[config.mk]
export PLATFORM = asap7
export DESIGN_NAME = btn_ctrl_unit
export DESIGN_NICKNAME = d
export VERILOG_FILES = /design/src/rtl/btn_ctrl_unit.sv
export SDC_FILE = /design/constraint.sdc
export NUM_CORES = 1
export LEC_CHECK = 0
export BUFFER_PORTS_ARGS = -buffer_cell BUFx4_ASAP7_75t_R
export CAP_MARGIN = 0
export CORE_UTILIZATION = 67
export CORNER = TC
export CTS_BUF_LIST = BUFx16f_ASAP7_75t_R
export DETAILED_ROUTE_END_ITERATION = 8
export PLACE_DENSITY = 0.92
export SLEW_MARGIN = 20
export SYNTH_ARGS = -nofsm -noshare
export SYNTH_HDL_FRONTEND = slang
export SYNTH_SLANG_ARGS = --single-unit
[constraint.sdc]
# times in ps, capacitances in fF
create_clock -name clk -period 940 [get_ports clk]
set_input_delay 0 -clock clk [delete_from_list [all_inputs] [get_ports clk]]
set_output_delay 0 -clock clk [all_outputs]
set_load 0.5 [all_outputs]
[src/rtl/btn_ctrl_unit.sv]
// Button control unit: turns debounced button levels into stopwatch run/clear
// control and watch-set field select / increment / decrement pulses, with
// press-and-hold auto-repeat on the up and down buttons.
//
// Stopwatch FSM states
//   state    | meaning
//   ST_STOP  | stopwatch halted, o_sw_run = 0
//   ST_RUN   | stopwatch counting, o_sw_run = 1 (kept in either mode)
//   ST_CLEAR | single-cycle clear pulse, returns to ST_STOP
module btn_ctrl_unit #(
  parameter int HOLD_CYC   = 50_000_000,
  parameter int REPEAT_CYC = 10_000_000
) (
  input  logic       clk,
  input  logic       rst,
  input  logic       sw_mode,
  input  logic       i_btn_r,
  input  logic       i_btn_l,
  input  logic       i_btn_u,
  input  logic       i_btn_d,
  output logic       o_sw_run,
  output logic       o_sw_clear,
  output logic [1:0] o_wt_sel,
  output logic       o_wt_inc,
  output logic       o_wt_dec,
  output logic       o_mode
);

  localparam int CNT_MAX = (HOLD_CYC > REPEAT_CYC) ? HOLD_CYC : REPEAT_CYC;
  localparam int CW      = $clog2(CNT_MAX + 1);

  localparam logic [CW:0] HOLD_T = (CW + 1)'(HOLD_CYC);
  localparam logic [CW:0] REP_T  = (CW + 1)'(REPEAT_CYC);

  localparam logic [1:0] ST_STOP  = 2'd0;
  localparam logic [1:0] ST_RUN   = 2'd1;
  localparam logic [1:0] ST_CLEAR = 2'd2;

  // button vector bit order: 0 = r, 1 = l, 2 = u, 3 = d
  logic [3:0] btn_in;
  logic [3:0] btn_q;
  logic [3:0] btn_p;
  logic [3:0] rise;
  logic       armed;
  logic       sync1;

  logic       mode_chg;
  logic       sw_act;
  logic       wt_act;
  logic       both_ud;
  logic       hold_en;
  logic [1:0] held;

  logic [1:0][CW-1:0] cnt_q;
  logic [1:0][CW-1:0] cnt_d;
  logic [1:0][CW:0]   cnt_inc;
  logic [1:0][CW:0]   target;
  logic [1:0]         rep_q;
  logic [1:0]         rep_d;
  logic [1:0]         fire;

  logic [1:0] state;
  logic [1:0] state_d;
  logic [1:0] sel_d;
  logic       inc_d;
  logic       dec_d;

  assign btn_in = {i_btn_d, i_btn_u, i_btn_l, i_btn_r};

  // Two-flop synchronizer for the asynchronous mode switch
  always_ff @(posedge clk or posedge rst) begin
    if (rst) begin
      sync1  <= 1'b0;
      o_mode <= 1'b0;
    end else begin
      sync1  <= sw_mode;
      o_mode <= sync1;
    end
  end

  // Button sampling; on the first clock after reset the previous-sample
  // register takes the live input so a button already held shows no rise
  always_ff @(posedge clk or posedge rst) begin
    if (rst) begin
      btn_q <= '0;
      btn_p <= '0;
      armed <= 1'b0;
    end else begin
      btn_q <= btn_in;
      btn_p <= armed ? btn_q : btn_in;
      armed <= 1'b1;
    end
  end

  assign rise     = btn_q & ~btn_p;
  assign mode_chg = sync1 ^ o_mode;
  assign sw_act   = ~o_mode & ~mode_chg;
  assign wt_act   = o_mode & ~mode_chg;
  assign both_ud  = btn_q[2] & btn_q[3];
  assign hold_en  = wt_act & ~both_ud;
  assign held     = {btn_q[3], btn_q[2]};

  // Hold/repeat counters for u (index 0) and d (index 1): count to HOLD_CYC
  // for the first repeat, then to REPEAT_CYC for each following one
  always_comb begin
    cnt_d   = cnt_q;
    rep_d   = rep_q;
    fire    = '0;
    cnt_inc = '0;
    target  = '0;
    for (int i = 0; i < 2; i++) begin
      cnt_inc[i] = {1'b0, cnt_q[i]} + 1'b1;
      target[i]  = rep_q[i] ? REP_T : HOLD_T;
      if (!hold_en || !held[i]) begin
        cnt_d[i] = '0;
        rep_d[i] = 1'b0;
      end else if (cnt_inc[i] >= target[i]) begin
        cnt_d[i] = '0;
        rep_d[i] = 1'b1;
        fire[i]  = 1'b1;
      end else if (cnt_q[i] != '1) begin
        cnt_d[i] = cnt_inc[i][CW-1:0];
      end
    end
  end

  // Stopwatch next state; r wins over l when both rise together
  always_comb begin
    state_d = state;
    case (state)
      ST_STOP: begin
        if (sw_act && rise[0])      state_d = ST_RUN;
        else if (sw_act && rise[1]) state_d = ST_CLEAR;
      end
      ST_RUN: begin
        if (sw_act && rise[0]) state_d = ST_STOP;
      end
      ST_CLEAR: state_d = ST_STOP;
      default:  state_d = ST_STOP;
    endcase
  end

  // Watch field select and inc/dec pulse generation
  always_comb begin
    sel_d = (o_wt_sel == 2'd3) ? 2'd0 : o_wt_sel;
    if (wt_act && rise[0] && !rise[1]) begin
      sel_d = (o_wt_sel >= 2'd2) ? 2'd0 : o_wt_sel + 2'd1;
    end else if (wt_act && rise[1] && !rise[0]) begin
      sel_d = (o_wt_sel == 2'd0 || o_wt_sel == 2'd3) ? 2'd2 : o_wt_sel - 2'd1;
    end
    inc_d = wt_act & ~both_ud & (rise[2] | fire[0]);
    dec_d = wt_act & ~both_ud & (rise[3] | fire[1]);
  end

  // State, counters and registered outputs
  always_ff @(posedge clk or posedge rst) begin
    if (rst) begin
      state      <= ST_STOP;
      o_sw_run   <= 1'b0;
      o_sw_clear <= 1'b0;
      o_wt_sel   <= 2'd0;
      o_wt_inc   <= 1'b0;
      o_wt_dec   <= 1'b0;
      cnt_q      <= '0;
      rep_q      <= '0;
    end else begin
      state      <= state_d;
      o_sw_run   <= (state_d == ST_RUN);
      o_sw_clear <= (state_d == ST_CLEAR);
      o_wt_sel   <= sel_d;
      o_wt_inc   <= inc_d;
      o_wt_dec   <= dec_d;
      cnt_q      <= cnt_d;
      rep_q      <= rep_d;
    end
  end

endmodule

# == After elaboration in Yosys (flattened, before gate mapping) ==
# Cells that the tools add are included.
# W data, S select, Z words.
# classes
addsub,4
magnitude_cmp,3
n_eq_ne,6
mux,26
n_bitwise,14
reduce_logical,21
# op_table
op,count
$mux W26,8
$add A26 B1 Y27 const B,2
$ge A27 B26 Y1,2
$ne A26 B26 Y1 const B,2
$mux W2,8
$reduce_bool A3 Y1,3
$mux W1,8
$and A1 B1 Y1,6
$logic_and A1 B1 Y1,6
$logic_not A1 Y1,5
$and A4 B4 Y4,1
$eq A2 B1 Y1 const B,2
$eq A2 B2 Y1 const B,2
$logic_not A2 Y1,2
$mux W4,1
$not A4 Y4,1
$pmux W2 S2,1
$reduce_bool A2 Y1,2
$logic_or A1 B1 Y1,3
$not A1 Y1,3
$add A2 B1 Y2 const B,1
$ge A2 B2 Y1 const B,1
$or A1 B1 Y1,2
$sub A2 B1 Y2 const B,1
$xor A1 B1 Y1,1
# totals
reg_bits,73
in_bits,7

# == Depth between registers and ports, before layout ==
# Gate-level depths: netlist of the first run.
# logic_depth
word_depth,9
depth_mapped,12
mapped_depth_nobuf,8

# == Least setup slack after synthesis of the first run ==
# OpenSTA, ideal clock, no wires.
# synth_path
kind,reg2reg
from,reg cnt_q[8] (netlist bit)
to,reg cnt_q[19] (netlist bit)
setup_time_ps,22.4
arrival_time_ps,422.9
t_required_ps,917.6
path_slack_ps,494.7
path_stages_with_launch,13
n_path_buf,4
period_less_slack_ps,445.3
path_cell_list,DFFASRHQNx1 -> OR5x1 -> OR4x1 -> BUFx6f -> OR4x1 -> BUFx3 -> XNOR2x1 -> AO221x1 -> NAND3x1 -> AO221x1 -> BUFx6f -> BUFx12f -> AND5x2
# synth_lines
item,line,source
start: declaration,54,logic [1:0][CW-1:0] cnt_q;
start signal: assignment,173,cnt_q <= cnt_d;

==> flow_summary.toml, run 1 <==
[run_status]
status = "completed"

[worst_setup_path]
rr_worst_depth = 8
cp.arrival_ps = 654
rrSetupSlack_ps = 312
cp-start-kind = "register"
rr_startpoint = "cnt_q[0]"
cp_common_cell = "OR4x1"
critical-path-slowest-cell = "AO221x1"
worstPathMaxFanout = 29
cp-end-kind = "register"
cp.depth = 8
crit_type = "register to register"
slowest_delay_ps = 116
path_buf_inv = 0
required_ps = 966
path_cells = "OR5x1 > OR4x1 > OR4x1 > OA211x2 > AND4x1 > NAND3x1 > AO221x1 > AND5x1"
cp_top_family = "simple AND/OR/NAND/NOR gates"
r2r-end = "cnt_q[11]"

[drt]
vias = 4712
drcViolationCount = 0
detail-route-antenna-nets = 0
first_iter_violations = 162
dr.pass1.iters = 4
wl_per_cell_um = 2.14
wl_um = 1280
vias_per_cell = 7.89

[global_routing]
grt_use_total = 0.115
grt_pass1_wl_um = 2060
grt_max_degree = 72
grt_pass1_vias = 4225
grt-ovfl-total = 0

[cts]
tritoncts = "built"
cts_resized = 0
clk_pin_slew_ps = 12
ctsHoldBuffers = 15
clock_latency_ps = 48
postCtsSetupRepairBufs = 0
cts_max_level = 3
cts_max_path_buffers = 2
numCtsBuffers = 9
cts_sinks = 71
root_buffer = "BUFx16f"

[worst_hold_path]
hold_end = "sync1"
holdPathStages = 4
min_path_type = "input port to register"
min_from = "sw_mode"

[final_layout]
ff_latch_area_um2 = 26.9
final_cell_mix = "72 x TIEHIx1, 71 x DFFASRHQNx1, 40 x INVx1, 26 x AND3x1, 26 x AND4x1"
diodes = 0
fillers = 366
final_layout_size_suffix_gt1_frac = 0.263
mostFrequentLayoutCell = "TIEHIx1"
area_delta_synth_final_pct = 13.3
stdcell_count = 597
fin_nets = 527
multi_input_area_um2 = 33.7

[timing]
max_slew_margin = 0.268
rsz0062_at_grt = "no"
finalHoldViolations = 0
slew_violations = 0
worst_pin_slew_ps = 234
fin_skew_ps = 4.84
finalSetupViolCount = 0
clock.fmax_mhz = 1590
period_share = 0.668
post-route-min-period_ps = 628
fin_setup_tns_ps = 0

[power]
p_leak_nw = 54.3
power_density_mw_per_mm2 = 2560
ir_worst_vdd_mv = 1.35

[placement]
gp_congestion = 0.588
place_inst = 566
hpwl_um = 762
port_buffers = 13

[yosys]
seq_area_frac_synth = 0.413
synth_top_area_frac = 0.413
yosysUniqueCellTypes = 39
synth_area_um2 = 65.1
synth_top_area_cell = "DFFASRHQNx1"
synthCells = 438
synth-seq-cells = 71
netlist_top_cells_area = "DFFASRHQNx1 41%, AND5x2 4.5%, AND4x1 4.1%"
syn_avg_cell_area_um2 = 0.149
ys_warn_count = 1

[floorplan]
initial_core_util = 0.682
die_y_um = 11.9
die_area_um2 = 141
die_x_um = 11.9
io_pins = 14
rows = 36
fp.coreArea_um2 = 95.5

[flow_run]
cap_violations = 0
## power breakdown
part / internal, mW / switching [mW]
clock: 0.0689 / 0.0430
sequential: 0.0567 / 0.00279
combinational: 0.00801 / 0.00932
total: 0.134 / 0.0551
## cells in the mapped netlist
master / n
INVx1: 41
NOR2x1: 15
AOI22x1: 1
NAND3x1: 2
XOR2x2: 14
AND4x1: 26
TIEHIx1: 1
NOR3x1: 1
XNOR2x2: 13
BUFx2: 18
AOI211x1: 2
AND2x2: 13
OA31x2: 1
AO22x1: 1
AND3x1: 26
AND5x1: 9
BUFx3: 5
AO21x1: 17
AO32x1: 2
AOI21x1: 4
OR2x2: 11
DFFASRHQNx1: 71
OR4x1: 19
MAJx2: 2
BUFx12f: 1
OAI21x1: 19
OA211x2: 7
AND5x2: 10
BUFx6f: 4
OR3x1: 22
NAND2x1: 22
OA21x2: 12
BUFx4f: 1
OR3x2: 1
AO221x2: 1
AO221x1: 5
XNOR2x1: 4
AND3x2: 7
OR5x1: 7
## state kept, by name, indices dropped and copies added (netlist names), 2 cells and up
signal and flops:
cnt_q 52, btn_p 4, btn_q 4, o_wt_sel 2, rep_q 2
## tightest hold or removal path, stage by stage
cell   delay, ps
BUFx2         15
BUFx2         17
BUFx4         24
BUFx2         18
## layout make-up
type	count	share of cell area
tie	72	0.0427
multi-input combinational	296	0.456
clock inverter	7	0.0107
sequential	71	0.365
inverter	41	0.0245
clock buffer	9	0.0391
tap	72	0.0284
timing repair buffer	29	0.0340
## per-stage QoR
step,setup WS (ps),hold WS [ps],instance area (um2),total power [mW],util
after floorplan,495,-10.4,68.2,0.0705,-
after detailed placement,326,12.7,69.1,0.0756,0.723
after global routing,304,13.4,73.8,0.192,0.773
after CTS,321,11.8,73.8,0.188,0.773
after global placement,335,12.6,69.1,0.0750,0.723
final,312,12.7,73.8,0.189,0.773
## how the worst max path moves through the flow
stage | start | end | slack (ps)
final | cnt_q[0] | cnt_q[11] | 312
after global routing | cnt_q[0] | cnt_q[11] | 304
after CTS | cnt_q[0] | cnt_q[21] | 321
after detailed placement | cnt_q[0] | cnt_q[11] | 326
after global placement | cnt_q[0] | cnt_q[0] | 335
after floorplan | cnt_q[8] | cnt_q[19] | 495
## cell families (layout without fill, tap and decap cells)
group                      Yosys count  in the layout  share of synthesized area
AOI/OAI and AO/OA                   72             72                      0.126
xor gates and xnor gates            31             31                     0.0772
buffers and inverters               70             86                     0.0692
other                                1             72                   0.000671
DFF                                 71             71                      0.413
adders and majority gates            2              2                    0.00403
and+or+nand+nor                    191            191                      0.310
## metal layers
metal | vias up | global-route usage | wire length (um)
M1 | 1661 | - | -
M5 | 0 | 0.0235 | 19
M4 | 22 | 0.0209 | 157
M3 | 446 | 0.257 | 703
M7 | - | 0 | 0
M2 | 2583 | 0.255 | 400
M6 | 0 | 0 | 0
(Power assumes the default switching activity.)
==> run 2: changes to the inputs <==
Settings changed: ABC_AREA set to 1, CORE_UTILIZATION 67 to 57, PLACE_DENSITY 0.92 to 0.84.
Clock period 940 ps to 530 ps, I/O delays scaled along.
==> flow_summary.toml, run 2 <==
[cts]
cts_sinks = 71
cts_max_path_buffers = 2
root_buffer = "BUFx16f"
clk_pin_slew_ps = 10
tritoncts = "built"
cts_max_level = 3
clock_latency_ps = 49
numCtsBuffers = 9
postCtsSetupRepairBufs = 0

[floorplan]
die_area_um2 = 191
rows = 43
die_y_um = 13.8
fp.coreArea_um2 = 137
initial_core_util = 0.584
io_pins = 14
die_x_um = 13.8

[timing]
finalSetupViolCount = 0
fin_skew_ps = 5.58
period_share = 0.916
max_slew_margin = 0.379
clock.fmax_mhz = 2060
post-route-min-period_ps = 485
worst_pin_slew_ps = 199
finalHoldViolations = 0
timing.hold.ws_ps = 6.30
layout_setup_ws_ps = 44.8
fin_setup_tns_ps = 0
slew_violations = 0
rsz0062_at_grt = "no"

[worst_setup_path]
rrSetupSlack_ps = 45
cp.arrival_ps = 519
cp-end-kind = "register"
cp_top_family = "simple AND/OR/NAND/NOR gates"
worstPathMaxFanout = 11
r2r-end = "cnt_q[49]"
critical-path-slowest-cell = "OAI21x1"
crit_type = "register to register"
path_cells = "NOR2x1 > NAND3x1 > NOR2x1 > AND2x2 > NAND2x2 > XNOR2x2 > AOI21x1 > NAND3x1 > OAI21x1 > BUFx6f > NOR3x1"
slowest_delay_ps = 86
rr_startpoint = "cnt_q[30]"
rr_worst_depth = 11
path_buf_inv = 1
required_ps = 563
cp-start-kind = "register"

[drt]
wl_per_cell_um = 1.66
drcViolationCount = 0
wl_m4_um = 83
detail-route-antenna-nets = 0
vias_per_cell = 6.32
vias = 4841
dr.pass1.iters = 3
first_iter_violations = 37
wl_um = 1280
wl_m3_um = 696
wl_m2_um = 477

[global_routing]
grt_pass1_vias = 4598
grt_pass1_wl_um = 2150
grt_max_degree = 45
grt_use_total = 0.0858
grt-ovfl-total = 0

[yosys]
synth_area_um2 = 79.9
yosys-top-cells-count = "92 x NOR2x1, 83 x INVx1, 71 x DFFASRHQNx1, 62 x NAND2x1, 34 x OAI21x1"
synth_top_area_frac = 0.337
ys_async_sr_fraction = 1.00
netlist_top_cells_area = "DFFASRHQNx1 34%, NOR2x1 10%, NAND2x1 6.8%"
syn_avg_cell_area_um2 = 0.140
synthCells = 570
yosysUniqueCellTypes = 35
ys_warn_count = 1
synth_ff_type = "DFFASRHQNx1"
synth.most_common_cell = "NOR2x1"
synth_top_area_cell = "DFFASRHQNx1"
seq_area_frac_synth = 0.337
synth-seq-cells = 71

[final_layout]
stdcell_count = 766
largest_register_ffs = 52
final_cell_mix = "92 x NOR2x1, 83 x INVx1, 72 x TIEHIx1, 71 x DFFASRHQNx1, 62 x NAND2x1"
fin_nets = 683
reg_top3 = "cnt_q: 52 flops, btn_p: 4 flops, btn_q: 4 flops"
utilization = 0.661
final_layout_size_suffix_gt1_frac = 0.237
diodes = 0
regMostFlops = "cnt_q"
mostFrequentLayoutCell = "NOR2x1"
area_delta_synth_final_pct = 13.0
fillers = 626

[power]
ir_worst_vdd_mv = 2.22
p_leak_nw = 61.5
power_density_mw_per_mm2 = 3580

[placement]
port_buffers = 13
place_ws_ps = 53.1
gp_congestion = 0.544
place_inst = 735
hpwl_um = 972

[worst_hold_path]
min_path_type = "input port to async pin"

[run_status]
status = "completed"

[flow_run]
cap_violations = 0
-- run 2: cell types whose count changed after synthesis, moves of 25 or more --
cell,previous run,this run
NOR2x1,15,92
NOR2x2,0,31
AOI21x1,4,31
NAND2x1,22,62
AND4x1,26,1
INVx1,41,83
-- run 2: area by class of cell --
class,count,area [um2],share of cell area
Multi-Input combinational cell,401,47.5,0.526
Sequential cell,71,26.9,0.298
Tap cell,86,2.51,0.0278
Tie cell,72,3.15,0.0349
Clock buffer,9,2.89,0.0320
Inverter,85,3.78,0.0418
Timing Repair Buffer,36,3.16,0.0350
Clock inverter,6,0.365,0.00404
-- run 2: cell families after synthesis --
kind of cell / count (synthesis) / synth area share
buffers and inverters: 97 / 0.0673
DFF: 71 / 0.337
xor gates and xnor gates: 26 / 0.0524
AOI/OAI and AO/OA: 80 / 0.115
and+or+nand+nor: 295 / 0.428
other: 1 / 0.000548
-- run 2: worst min-delay path, cell delays in order --
cell and delay (ps):
BUFx2 15, BUFx4 24, INVx2 48
-- run 2: worst max-delay path by stage --
stage,from,end,slack (ps),cells past startpoint
after detailed placement,cnt_q[30],cnt_q[49],53,11
after floorplan,cnt_q[0],cnt_q[10],130,13
after global routing,cnt_q[30],cnt_q[49],25,11
after CTS,cnt_q[30],cnt_q[49],50,11
after global placement,cnt_q[30],cnt_q[50],67,12
final,cnt_q[30],cnt_q[49],45,11
-- run 2: power breakdown --
group / leakage [nW] / total (mW) / switching [mW] / internal (mW)
clock: 4.94 / 0.188 / 0.0685 / 0.119
combinational: 46.2 / 0.0314 / 0.0183 / 0.0130
sequential: 10.5 / 0.105 / 0.00442 / 0.100
total: 61.5 / 0.324 / 0.0912 / 0.232
-- run 2: through the flow --
| step | total power, mW | instance area (um2) |
|---|---|---|
| final | 0.324 | 90.3 |
| after detailed placement | 0.135 | 85.9 |
| after CTS | 0.324 | 90.3 |
| after global routing | 0.332 | 90.3 |
| after global placement | 0.134 | 85.9 |
| after floorplan | 0.127 | 83.0 |
-- run 2: what timing repair did --
| item | in CTS | in global routing |
|---|---|---|
| hold endpoints to repair | 36 | 0 |
| hold buffers | 16 | 0 |
| gates resized for setup | 0 | 0 |
-- run 2: layer usage --
metal / up-vias / share of wire / track usage
M1: 1905 / - / -
M2: 2715 / 0.37 / 0.188
M3: 204 / 0.55 / 0.189
M4: 17 / 0.065 / 0.0186
M5: 0 / 0.013 / 0.0200
M6: 0 / 0 / 0
M7: - / 0 / 0
==> run 3: changes to the inputs <==
Settings changed: CORE_ASPECT_RATIO set to 1.5.
==> flow_summary.toml, run 3 (synthesized netlist as in run 2, its figures left out) <==
[run_status]
status = "completed"

[cts]
cts_max_path_buffers = 2
tritoncts = "built"
root_buffer = "BUFx16f"
cts_resized = 0
clk_pin_slew_ps = 13
numCtsBuffers = 9
cts_max_level = 3
cts_sinks = 71
clock_latency_ps = 49

[worst_setup_path]
path_cells = "NOR2x2 > AND2x4 > INVx3 > NOR2x1 > INVx1 > NOR2x1 > XOR2x2 > OAI21x1 > NAND2x2 > NOR2x2 > NAND3x1 > NAND3x2 > BUFx3 > NOR2x1"
crit_type = "register to register"
slowest_delay_ps = 83
path_buf_inv = 3
rrSetupSlack_ps = 85
rr_startpoint = "cnt_q[14]"
cp-start-kind = "register"
cp_common_cell = "NOR2x1"
worstPathMaxFanout = 16
cp-end-kind = "register"
required_ps = 559
rr_worst_depth = 14
critical-path-slowest-cell = "DFFASRHQNx1"
cp.arrival_ps = 474
cp_top_family = "simple AND/OR/NAND/NOR gates"
r2r-end = "cnt_q[1]"

[timing]
max_slew_margin = 0.415
finalHoldViolations = 0
rsz0062_at_grt = "no"
post-route-min-period_ps = 445
finalSetupViolCount = 0
timing.hold.ws_ps = 11.6
fin_setup_tns_ps = 0
clock.fmax_mhz = 2250
fin_skew_ps = 4.95
worst_pin_slew_ps = 187
slew_violations = 0
period_share = 0.840

[drt]
vias = 4792
wl_m2_um = 401
drcViolationCount = 0
wl_m4_um = 66
wl_um = 1300
wl_per_cell_um = 1.64
first_iter_violations = 62
detail-route-antenna-nets = 0
vias_per_cell = 6.08
dr.pass1.iters = 3
wl_m3_um = 800

[final_layout]
fillers = 652
utilization = 0.669
final_cell_mix = "92 x NOR2x1, 82 x INVx1, 72 x TIEHIx1, 71 x DFFASRHQNx1, 62 x NAND2x1"
final_layout_size_suffix_gt1_frac = 0.240
area_delta_synth_final_pct = 15.2
stdcell_count = 788
fin_nets = 684
reg_top3 = "cnt_q: 52 flops, btn_p: 4 flops, btn_q: 4 flops"
largest_register_ffs = 52
diodes = 0
regMostFlops = "cnt_q"
mostFrequentLayoutCell = "NOR2x1"

[floorplan]
die_y_um = 16.5
initial_core_util = 0.581
fp.coreArea_um2 = 138
die_x_um = 11.7
rows = 53
io_pins = 14
die_area_um2 = 192

[flow_run]
cap_violations = 0

[placement]
hpwl_um = 1020
gp_congestion = 0.548
place_inst = 755
port_buffers = 13

[global_routing]
grt_pass1_wl_um = 2200
grt-ovfl-total = 0
grt_max_degree = 49
grt_use_total = 0.0885
grt_pass1_vias = 4885

[power]
power_density_mw_per_mm2 = 3730
ir_worst_vdd_mv = 2.04
pwr-share-comb = 0.091
p_int_uw = 239
clkPwrFrac = 0.605
p_switching_uw = 105
seq_power_share = 0.304
swShare = 0.305
p_leak_nw = 62.4

[worst_hold_path]
min_path_type = "input port to register"
min_from = "sw_mode"
holdPathStages = 4
hold_end = "sync1"
==> run 3: cell count changes in the layout (fill, tap and decap cells not counted), moves of 2 or more <==
cell,before,now
INVx6,0,2
INVx4,0,2
INVx3,3,1
INVx2,5,2
CKINVDCx5p33,0,2
==> run 3: area by class of cell <==
class	count	area, um2	share of cell area
repair buffers	37	3.30	0.0358
multi-input cells	401	47.5	0.516
well taps	106	3.09	0.0336
clock inverters	7	1.40	0.0152
inverters	85	3.78	0.0410
clock buffers	9	2.89	0.0314
tie cells	72	3.15	0.0342
flip-flops and latches	71	26.9	0.292
==> run 3: worst register-to-register path, stage delays in order (launching register included) <==
cell and delay [ps]:
DFFASRHQNx1 83, NOR2x2 37, AND2x4 34, INVx3 12
NOR2x1 15, INVx1 15, NOR2x1 17, XOR2x2 40
OAI21x1 18, NAND2x2 24, NOR2x2 18, NAND3x1 24
NAND3x2 14, BUFx3 49, NOR2x1 26
==> run 3: through the flow <==
stage                     total power, mW  setup WS [ps]  cell area (um2)
after global placement              0.134           94.4             86.5
after CTS                           0.346           86.0             92.1
after floorplan                     0.127            130             83.0
after global routing                0.353           66.8             92.1
final                               0.343           84.7             92.1
after detailed placement            0.135           87.0             86.5
==> run 3: layer usage <==
metal | global-route usage | share of wire | vias to the layer above
M1 | - | - | 1907
M7 | 0 | 0 | -
M4 | 0.0165 | 0.051 | 28
M6 | 0 | 0 | 0
M5 | 0.0205 | 0.021 | 0
M3 | 0.223 | 0.62 | 158
M2 | 0.161 | 0.31 | 2699
==> run 3: repair_timing <==
action | 4_1_cts | 5_1_grt
setup buffers | 0 | 0
endpoints found under the setup margin | 0 | 0
hold buffers | 17 | 0
hold endpoints to repair | 32 | 0
==> run 3: worst max path at each step <==
stage,from,to,slack (ps),depth (start not counted)
global route,cnt_q[0],cnt_q[1],67,13
floorplan,cnt_q[0],cnt_q[10],130,13
detailed placement,cnt_q[0],cnt_q[1],87,13
global placement,cnt_q[14],cnt_q[3],94,14
finish,cnt_q[14],cnt_q[1],85,14
CTS,cnt_q[0],cnt_q[1],86,13
==> run 3: power groups by stage <==
stage          logic, mW  registers, mW  clock network [mW]
2_1_floorplan     0.0214          0.105                   0
3_3_place_gp      0.0286          0.106                   0
3_5_place_dp      0.0292          0.106                   0
4_1_cts           0.0314          0.104               0.210
5_1_grt           0.0332          0.105               0.215
6_report          0.0314          0.104               0.208
